File: config.mk
export PLATFORM = ihp-sg13g2
export DESIGN_NAME = deserializer_framed
export DESIGN_NICKNAME = d
export VERILOG_FILES = /design/src/rtl/deserializer_framed.sv
export SDC_FILE = /design/constraint.sdc
export NUM_CORES = 1
export LEC_CHECK = 0
export ABC_CLOCK_PERIOD_IN_PS = 1000
export BUFFER_PORTS_ARGS = -buffer_cell sg13g2_buf_2
export CAP_MARGIN = 20
export CORE_ASPECT_RATIO = 0.7
export CORE_MARGIN = 22
export CORE_UTILIZATION = 45
export DETAILED_ROUTE_END_ITERATION = 10
export PLACE_DENSITY = 0.69
export SLEW_MARGIN = 20
export SYNTH_ARGS = -nofsm -noshare
export SYNTH_HDL_FRONTEND = slang
export SYNTH_SLANG_ARGS = --single-unit
File: constraint.sdc
create_clock -name clk_i -period 1 [get_ports clk_i]
set_input_delay 0.2 -clock clk_i [delete_from_list [all_inputs] [get_ports clk_i]]
set_output_delay 0.2 -clock clk_i [all_outputs]
set_load 0.02 [all_outputs]
File: src/rtl/deserializer_framed.sv
// Serial-to-parallel framer: captures en-delimited frames, checks preamble and
// optional even parity, and queues packed records behind a valid/ready FIFO.
module deserializer_framed #(
    parameter int                        PRL_DATA_WIDTH = 10,
    parameter int                        PREAMBLE_WIDTH = 4,
    parameter logic [PREAMBLE_WIDTH-1:0] PREAMBLE       = 4'b1010,
    parameter int                        PARITY_EN      = 0,
    parameter int                        BIT_ORDER      = 0,
    parameter int                        FIFO_DEPTH     = 4,
    parameter int                        DROP_CNT_WIDTH = 8
) (
    input  logic                      clk_i,
    input  logic                      rst_i,
    input  logic                      ser_data_i,
    input  logic                      ser_data_en_i,
    output logic [PRL_DATA_WIDTH-1:0] prl_data_o,
    output logic [PRL_DATA_WIDTH-1:0] prl_data_mask_o,
    output logic [3:0]                prl_err_o,
    output logic                      prl_valid_o,
    input  logic                      prl_ready_i,
    output logic [DROP_CNT_WIDTH-1:0] drop_cnt_o
);
    localparam int W     = PRL_DATA_WIDTH;
    localparam int BUF_W = W + ((PARITY_EN != 0) ? 1 : 0);
    localparam int CW    = $clog2(BUF_W + 2);
    localparam int PCW   = $clog2(PREAMBLE_WIDTH + 1);
    localparam int AW    = $clog2(FIFO_DEPTH);

    localparam logic [CW-1:0] BUF_CNT = CW'(BUF_W);
    localparam logic [CW-1:0] W_CNT   = CW'(W);
    localparam logic [AW:0]   PTR_ONE = 1;

    typedef enum logic [1:0] {IDLE, PREAMB, BODY} state_t;

    typedef struct packed {
        logic [W-1:0] data;
        logic [W-1:0] mask;
        logic [3:0]   err;
    } rec_t;

    state_t                    state, state_nxt;
    logic [PCW-1:0]            pre_cnt;
    logic [PREAMBLE_WIDTH-1:0] pre_exp;
    logic                      pre_err;
    logic [CW-1:0]             body_cnt;
    logic [W-1:0]              body_buf;
    logic                      body_xor;

    logic                      frame_end;
    logic [CW-1:0]             n_data;
    logic                      overflow;
    logic [W-1:0]              rec_data, rec_mask;
    logic [3:0]                rec_err;

    rec_t                      mem [FIFO_DEPTH];
    rec_t                      head;
    logic [AW:0]               wr_ptr, rd_ptr;
    logic                      empty, full, pop, wr_en;

    always_ff @(posedge clk_i) begin
        if (!rst_i) state <= IDLE;
        else        state <= state_nxt;
    end

    always_comb begin
        state_nxt = state;
        case (state)
            IDLE: begin
                if (ser_data_en_i) begin
                    if (PREAMBLE_WIDTH == 1) state_nxt = BODY;
                    else                     state_nxt = PREAMB;
                end
            end
            PREAMB: begin
                if (!ser_data_en_i)                             state_nxt = IDLE;
                else if (pre_cnt == PCW'(PREAMBLE_WIDTH - 1))   state_nxt = BODY;
            end
            BODY: begin
                if (!ser_data_en_i) state_nxt = IDLE;
            end
            default: state_nxt = IDLE;
        endcase
    end

    // Body bits are kept in arrival order (bit i = i-th body bit); the parity
    // bit only contributes to the running XOR, never to the stored data.
    always_ff @(posedge clk_i) begin
        if (!rst_i) begin
            pre_cnt  <= '0;
            pre_exp  <= '0;
            pre_err  <= 1'b0;
            body_cnt <= '0;
            body_buf <= '0;
            body_xor <= 1'b0;
        end else if (ser_data_en_i) begin
            if (state == IDLE) begin
                pre_cnt  <= PCW'(1);
                pre_err  <= (ser_data_i != PREAMBLE[PREAMBLE_WIDTH-1]);
                pre_exp  <= PREAMBLE << 1;
                body_cnt <= '0;
                body_buf <= '0;
                body_xor <= 1'b0;
            end else if (state == PREAMB) begin
                pre_cnt  <= pre_cnt + PCW'(1);
                pre_err  <= pre_err | (ser_data_i != pre_exp[PREAMBLE_WIDTH-1]);
                pre_exp  <= pre_exp << 1;
            end else begin
                if (body_cnt < W_CNT)    body_buf <= body_buf | (W'(ser_data_i) << body_cnt);
                if (body_cnt <= BUF_CNT) body_cnt <= body_cnt + CW'(1);
                body_xor <= body_xor ^ ser_data_i;
            end
        end
    end

    assign frame_end = (state != IDLE) && !ser_data_en_i;

    // NOTE: every variable written here gets a default first, so no latches.
    always_comb begin
        n_data = body_cnt;
        if ((PARITY_EN != 0) && (body_cnt != '0)) n_data = body_cnt - CW'(1);
        overflow = (body_cnt > BUF_CNT);
        rec_data = '0;
        rec_mask = '0;
        rec_err  = '0;
        for (int i = 0; i < W; i++) begin
            if (overflow || (CW'(i) < n_data)) begin
                if (BIT_ORDER != 0) begin
                    rec_mask[i] = 1'b1;
                    rec_data[i] = body_buf[i];
                end else begin
                    rec_mask[W-1-i] = 1'b1;
                    rec_data[W-1-i] = body_buf[i];
                end
            end
        end
        if (state == PREAMB) begin
            rec_err  = {1'b1, 2'b00, pre_err};
            rec_data = '0;
            rec_mask = '0;
        end else if (pre_err) begin
            rec_err  = 4'b0001;
            rec_data = '0;
            rec_mask = '0;
        end else if (n_data == '0) begin
            rec_err  = 4'b1000;
            rec_data = '0;
            rec_mask = '0;
        end else if (overflow) begin
            rec_err  = 4'b0010;
        end else begin
            rec_err[2] = (PARITY_EN != 0) && body_xor;
        end
    end

    assign empty = (wr_ptr == rd_ptr);
    assign full  = (wr_ptr[AW] != rd_ptr[AW]) && (wr_ptr[AW-1:0] == rd_ptr[AW-1:0]);
    assign pop   = !empty && prl_ready_i;
    assign wr_en = frame_end && (!full || pop);

    // NOTE: the storage array is not reset; outputs are gated by empty instead.
    always_ff @(posedge clk_i) begin
        if (wr_en) mem[wr_ptr[AW-1:0]] <= {rec_data, rec_mask, rec_err};
    end

    always_ff @(posedge clk_i) begin
        if (!rst_i) begin
            wr_ptr     <= '0;
            rd_ptr     <= '0;
            drop_cnt_o <= '0;
        end else begin
            if (wr_en) wr_ptr <= wr_ptr + PTR_ONE;
            if (pop)   rd_ptr <= rd_ptr + PTR_ONE;
            if (frame_end && full && !pop && (drop_cnt_o != '1))
                drop_cnt_o <= drop_cnt_o + DROP_CNT_WIDTH'(1);
        end
    end

    assign head            = mem[rd_ptr[AW-1:0]];
    assign prl_valid_o     = !empty;
    assign prl_data_o      = empty ? '0 : head.data;
    assign prl_data_mask_o = empty ? '0 : head.mask;
    assign prl_err_o       = empty ? '0 : head.err;

endmodule
# == Yosys cells after proc, flatten, opt, wreduce, memory -nomap -nowiden ==
# Memory sizes are Yosys's and may differ from the RTL's. A register that Yosys moved wholly into a read port is not among the register bits.
# Index checks and enable logic that the tools add are counted.
# word_totals
in_bits,5
mem_bits_rw,96
out_inout_bits,33
latch_bits,0
register_bits,38
n_memories,1
romBits,0
# op_classes
eq_ne,12
mux,54
shift,1
addsub,5
magnitude_cmp,13
n_mul,0
div,0
n_bitwise,3
n_reduce_logical,32
# memory_table
memory,words,word_bits,read_ports,rd_clocked_by_memory_dff,wr,line,rtl
mem,4,24,1,1,1,55,rec_t mem [FIFO_DEPTH];
# ops
op,count
10-bit two-way mux,11
4-bit two-way mux,9
1-bit two-way mux,24
"3-bit by 4-bit less-than comparator with 1-bit output, first input constant",4
2-bit two-way mux,7
1-bit logical OR,11
10-bit bitwise OR,1
1-bit by 4-bit << shifter with 10-bit output,1
"3-bit by 1-bit adder with 3-bit output, second input constant",3
3-bit AND reduction,3
"8-bit by 1-bit adder with 8-bit output, second input constant",1
"1-bit by 4-bit less-than comparator with 1-bit output, first input constant",2
"2-bit by 4-bit less-than comparator with 1-bit output, first input constant",2
"4-bit less-than comparator, first input constant",2
"8-bit inequality test, second input constant",1
2-bit nonzero test,4
1-bit logical AND,7
3-bit two-way mux,2
"2-bit inequality test, second input constant",3
2-bit case mux with 3 select lines,1
"4-bit by 1-bit adder with 4-bit output, second input constant",1
"4-bit > comparator, second input constant",1
"4-bit <= comparator, second input constant",1
1-bit logical NOT,4
other kinds (13),14

# == Logic depth before layout (Yosys ltp) ==
# Gate-level depths: netlist of the first run.
# logic_depth
depth_word,7
mapped_depth,9

# == Least setup slack after synthesis of the first run ==
# OpenSTA, ideal clock, no wires.
# synth_timing
kind,reg-to-output
start,register with a tool-made name
end,output prl_data_mask_o[0]
path_buffers,2
path_slack_ns,-0.147
arrival_ns,0.947
required_ns,0.800
path_stages_with_launch,5
path_cell_list,dfrbpq_1 > buf_1 > buf_2 > mux4_1 > and2_1
# synth_rtl
element,line,rtl
to (decl),17,"output logic [PRL_DATA_WIDTH-1:0] prl_data_mask_o,"

# == Final worst setup path of the first run ==
# layout_timing
start,register wr_ptr[0]
end,output prl_data_o[0]
# layout_via
elab_chain_cells,2
# layout_rtl
element,line,rtl
from (decl),57,"logic [AW:0] wr_ptr, rd_ptr;"
from (signal assigned),171,if (wr_en) wr_ptr <= wr_ptr + PTR_ONE;
3-bit equality test,155,assign empty = (wr_ptr == rd_ptr);
10-bit two-way mux,180,assign prl_data_o = empty ? '0 : head.data;
to (decl),16,"output logic [PRL_DATA_WIDTH-1:0] prl_data_o,"
# No other way between the ends.

==> results.json, run 1 <==
{
  "status": "complete, but fails checks",
  "violations": "max-fanout violations, negative setup slack",
  "via_count": 4631,
  "syn_avg_cell_area_sq_um": 22.9,
  "die_h_microns": 180,
  "route.metal4.wl_microns": 310,
  "p_int_mw": 12.3,
  "grt_max_degree": 17,
  "crit_buf_inv": 3,
  "drv_cap": 0,
  "total_leakage_power_nw": 721,
  "power_frac_comb_pct": 5.2,
  "cts_sinks": 130,
  "start_util_pct": 46.2,
  "yosysMostFrequentCell": "dfrbpq_1",
  "wl_per_cell_microns": 27.1,
  "taps": 0,
  "dieArea_sq_um": 42700,
  "dp_hpwl_mm": 15.7,
  "tritoncts": "done",
  "ys_ff_latch": 130,
  "slowest_delay_ns": 0.19,
  "antenna_found_initial": 0,
  "routabilityCongestion": 0.487,
  "hold_slack_ns": 0.0712,
  "synth_xor_area_share_pct": 0.982,
  "synth_ff_type": "dfrbpq_1",
  "sequentialPowerShare_pct": 49.1,
  "dieWidth_microns": 238,
  "powerDensity_nw_per_um2": 880,
  "critPathArrivalTime_ns": 1.26,
  "grt_pass1_vias": 4999,
  "yosysSeqAreaShare_pct": 53.9,
  "yosysWarnings": 1,
  "crit_chain": "xor2_1 -> nor3_2 -> inv_4 -> buf_8 -> and2_1 -> buf_8",
  "cpMaxStageDelayCell": "nor3_2",
  "h-tree-depth": 5,
  "ant_nets": 0,
  "crit_family": "buffers and inverters",
  "rsz0062_at_grt": "true",
  "setup_slack_ns": -0.463,
  "totalWireLength_mm": 22.6,
  "root_buffer": "buf_8",
  "io_pins": 38,
  "drt_pass1_iterations": 4,
  "synth_compound_area_share_pct": 3.85,
  "synthTopCellsByArea": "dfrbpq_1 (54%), mux2_1 (15%), mux4_1 (7.4%), and2_1 (3.4%), buf_8 (2.2%)",
  "synth-simple-area-share_pct": 11.5,
  "area_growth_syn_to_layout_pct": 40.3,
  "relSlewSlack_pct": 86.5,
  "min_path_type": "input pin to register",
  "hold_viol_final": 0,
  "synth_comb_area_leader": "multiplexers",
  "worst_ir_drop_vdd_mv": 13.8,
  "drc": 0,
  "wl_metal2_mm": 12.6,
  "synth_cell_types": 36,
  "grt_pass1_wl_mm": 34.9,
  "muxShareOfSynthArea_pct": 23.1,
  "rows": 35,
  "synth_area_sq_um": 11800,
  "insertion_delay_ns": 0.36,
  "core_sq_um": 25600,
  "drive_above_1_share_pct": 24.0,
  "first_iter_violations": 178,
  "yosys-top-cells-count": "dfrbpq_1 (130), mux2_1 (99), and2_1 (44), nor2_1 (29)",
  "synthCells": 515,
  "setup_viol": 131,
  "drv_fanout": 1,
  "fin_nets": 839,
  "postCtsHoldBufs": 0,
  "port_buffers": 36,
  "power_mw": 14.6,
  "p_sw_mw": 2.29,
  "finClkSkew_ns": 0.00884,
  "vias_per_cell": 5.55,
  "track_usage_pct": 7.11,
  "startpoint_type": "register",
  "crit_path_frequent_cell": "buf_8",
  "n_antenna_cell": 0,
  "clockBufferDepth": 3,
  "crit_type": "register to primary output",
  "netlist.area_leader.share_pct": 53.9,
  "fmaxAchievable_ghz": 0.684,
  "end_kind": "primary output",
  "slew_violations": 0,
  "metal3_length_mm": 9.72,
  "worstMarginPinSlew_ns": 0.339,
  "clkPwrFrac_pct": 45.7,
  "worst_ep_required_time_ns": 0.80,
  "clk_pin_slew_ns": 0.02,
  "swShare_pct": 15.7,
  "overflow": 0,
  "period_needed_ns": 1.46,
  "period_share_pct": 146,
  "crit_fanout": 5,
  "synth_top_cell_by_area": "dfrbpq_1",
  "cts_buffers": 49
}
[per-stage QoR]
step / setup slack, ns / instance area, sq um / util (%) / TNS (ns) / cells
floorplan: -0.121 / 12900 / - / -8.72 / 644
global placement: -0.286 / 13900 / 54.3 / -15.98 / 758
detailed placement: -0.331 / 13900 / 54.3 / -21.53 / 758
CTS: -0.446 / 16200 / 63.4 / -35.66 / 826
global route: -0.543 / 16600 / 64.8 / -52.23 / 834
finish: -0.463 / 16600 / 64.8 / -42.76 / 834
[what timing repair did]
action                     in CTS  in global routing
cloned                          0                  0
setup endpoints to repair     141                148
resized for setup              56                 45
pin swaps                      14                 16
setup buffers                  19                 12
[metal layers]
layer	GRT usage (%)	share of wire, %
Metal3	11.1	43
Metal4	0.191	1.4
Metal2	18.1	56
Metal5	0	0
[worst paths after layout]
check,startpoint,end,slack [ns],cells past startpoint
min reg2reg,body_buf[2],body_buf[2],0.29,2
max reg2reg,rd_ptr[2],mem[3][0],-0.39,9
min,rst_i,pre_exp[2],0.07,3
max,wr_ptr[0],prl_data_o[0],-0.46,6
[cell families (layout without fill, tap and decap cells)]
logic type             count (synthesis)  count (layout)
AND/OR/NAND/NOR                      146             146
flip-flops                           130             130
multiplexers                         125             125
buffers and inverters                 60             250
AO/OA/AOI/OAI                         44              44
XOR/XNOR                               8               8
other                                  2             131
[tightest hold or removal path: stages]
cell and delay (ns):
buf_2 0.10, o21ai_1 0.06, a21oi_1 0.04
[power by group through the flow]
stage               clock network (mW)  logic (mW)  registers [mW]
finish                            6.67       0.763            7.16
global route                      6.98       0.815            7.16
CTS                               6.71       0.712            7.16
detailed placement                   0       0.612            7.21
global placement                     0       0.603            7.21
floorplan                            0       0.461            7.20
[cells in the final DEF (no fill, tap or decap), types with 10 or more instances in the layout]
| master | instances |
|---|---|
| buf_16 | 34 |
| dfrbpq_1 | 120 |
| inv_1 | 17 |
| dfrbpq_2 | 10 |
| nor2_1 | 27 |
| tiehi | 130 |
| mux4_1 | 23 |
| nand3_1 | 13 |
| buf_8 | 79 |
| a21oi_1 | 21 |
| mux2_1 | 99 |
| and2_1 | 42 |
| buf_1 | 70 |
| buf_2 | 44 |
[state kept, by name (all words and copies together) (netlist names), 2 cells and up, named ones only]
register,flops
rd_ptr,3
body_cnt,4
pre_cnt,3
state,2
pre_exp,2
drop_cnt_o,8
body_buf,10
wr_ptr,3
mem,92
[area by class of cell]
type / count / area, sq um
clock inverters: 2 / 10.9
inverters: 18 / 107
flip-flops and latches: 130 / 6390
fillers: 1134 / 9010
multi-input cells: 323 / 4770
repair buffers: 181 / 2850
clock buffers: 49 / 1500
tie cells: 131 / 951
(Power assumes the default switching activity.)
==> inputs of run 2 (changes only) <==
--- a/config.mk
+++ b/config.mk
@@ -9,9 +9,10 @@
 export BUFFER_PORTS_ARGS = -buffer_cell sg13g2_buf_2
 export CAP_MARGIN = 20
 export CORE_ASPECT_RATIO = 0.7
-export CORE_MARGIN = 22
+export CORE_MARGIN = 35
 export CORE_UTILIZATION = 45
 export DETAILED_ROUTE_END_ITERATION = 10
+export GPL_TIMING_DRIVEN = 1
 export PLACE_DENSITY = 0.69
 export SLEW_MARGIN = 20
 export SYNTH_ARGS = -nofsm -noshare
==> run 2 against run 1 <==
Compared with the run above:
- flip-flop and latch count stayed put
- critical endpoint is now prl_data_mask_o[3]
- sequential share of layout area about the same
- total power barely moved
- utilization barely moved
- clock power is essentially flat
- largest power group unchanged
- critical path depth did not move
- the run still ends with max-fanout violations, negative setup slack unresolved
- sequential power hardly changed
- die area is 27% higher
- cell area hardly changed
==> results.json, run 2 (same netlist as run 1, synthesis figures left out) <==
{
  "cts_sinks": 130,
  "antenna_found_initial": 0,
  "largest_reg_flops": 92,
  "violations": "max-fanout violations, negative setup slack",
  "fin_nets": 829,
  "mostFrequentLayoutCell": "tiehi",
  "crit_fanout": 8,
  "hold_viol_final": 0,
  "h-tree-depth": 5,
  "dieWidth_microns": 264,
  "root_buffer": "buf_8",
  "n_antenna_cell": 0,
  "die_h_microns": 206,
  "taps": 0,
  "metal3_length_mm": 9.88,
  "fillers": 1145,
  "io_pins": 38,
  "powerDensity_nw_per_um2": 880,
  "period_share_pct": 142,
  "vias_per_cell": 5.65,
  "clk_pin_slew_ns": 0.03,
  "min_path_type": "input pin to register",
  "startpoint_type": "register",
  "relSlewSlack_pct": 87.0,
  "postCtsHoldBufs": 0,
  "fmaxAchievable_ghz": 0.705,
  "drt_pass1_iterations": 4,
  "hold_slack_ns": 0.0856,
  "first_iter_violations": 256,
  "dp_hpwl_mm": 16.4,
  "end_kind": "primary output",
  "clockBufferDepth": 3,
  "dp_cells": 750,
  "rows": 35,
  "track_usage_pct": 5.44,
  "insertion_delay_ns": 0.36,
  "core_sq_um": 25600,
  "totalWireLength_mm": 22.7,
  "drc": 0,
  "drive_above_1_share_pct": 25.5,
  "wl_metal2_mm": 12.2,
  "finClkSkew_ns": 0.00509,
  "grt_max_degree": 17,
  "tritoncts": "done",
  "via_count": 4656,
  "crit_type": "register to primary output",
  "grt_pass1_wl_mm": 34.6,
  "critPathArrivalTime_ns": 1.22,
  "final_cells": 824,
  "setup_viol": 132,
  "routabilityCongestion": 0.497,
  "route.metal4.wl_microns": 583,
  "dieArea_sq_um": 54200,
  "worstMarginPinSlew_ns": 0.327,
  "slew_violations": 0,
  "port_buffers": 36,
  "status": "complete, but fails checks",
  "worst_ir_drop_vdd_mv": 19.7,
  "drv_cap": 0,
  "ant_nets": 0,
  "wl_per_cell_microns": 27.5,
  "drv_fanout": 1,
  "r2r_slack_ns": -0.23,
  "post-place-ws_ns": -0.186,
  "rsz0062_at_grt": "true",
  "total_leakage_power_nw": 722,
  "area_growth_syn_to_layout_pct": 40.3,
  "final.setup.tns_ns": -30.15,
  "grt_pass1_vias": 4886,
  "period_needed_ns": 1.42,
  "setup_slack_ns": -0.418,
  "final_cell_mix": "tiehi (130), dfrbpq_1 (118), mux2_1 (99)",
  "cts_buffers": 49,
  "worst_ep_required_time_ns": 0.80,
  "start_util_pct": 46.2,
  "overflow": 0
}
==> run 2: what timing repair did <==
action / CTS / global route
resized for setup: 56 / 58
pin swaps: 14 / 14
endpoints found under the setup margin: 142 / 147
setup buffers: 6 / 17
hold endpoints to repair: 0 / 0
==> run 2: stage by stage <==
stage	instance area, sq um	util (%)	power [mW]
global route	16600	64.8	14.9
CTS	16100	62.7	14.6
finish	16600	64.8	14.6
floorplan	12900	-	7.66
global placement	13900	54.2	7.83
detailed placement	13900	54.2	7.84
==> run 2: path summary, 6_finish.rpt <==
path                             startpoint                 end  cells after the start
worst max-delay path              wr_ptr[0]  prl_data_mask_o[3]                      6
worst min-delay path             ser_data_i         body_buf[8]                      3
worst max register to register    rd_ptr[2]           mem[3][7]                      8
worst min register to register  body_buf[1]         body_buf[1]                      2
==> run 2: cell type report <==
type	count	area (sq um)	area share (%)
inverter	18	107	0.646
timing repair buffer	171	2750	16.6
multi-input combinational	323	4860	29.3
tie	131	951	5.74
clock buffer	49	1500	9.07
sequential	130	6390	38.6
clock inverter	2	10.9	0.0657
==> run 2: power by group <==
| part | internal (mW) | switching, mW | total [mW] |
|---|---|---|---|
| Clock | 4.74 | 1.91 | 6.65 |
| Sequential | 7.13 | 0.0290 | 7.16 |
| Combinational | 0.445 | 0.328 | 0.773 |
==> run 2: critical path, stage by stage (launching register included) <==
cell and delay, ns:
dfrbpq_2 0.19, xor2_1 0.12, nor3_2 0.16, inv_4 0.11, buf_8 0.11, and2_1 0.09
buf_8 0.08
==> run 2: per-layer routing <==
metal | vias up | share of wire, % | GRT usage, %
Metal5 | - | 0.053 | 0
Metal4 | 2 | 2.6 | 0.0868
Metal3 | 96 | 44 | 9.00
Metal1 | 2459 | - | -
Metal2 | 2099 | 54 | 13.1
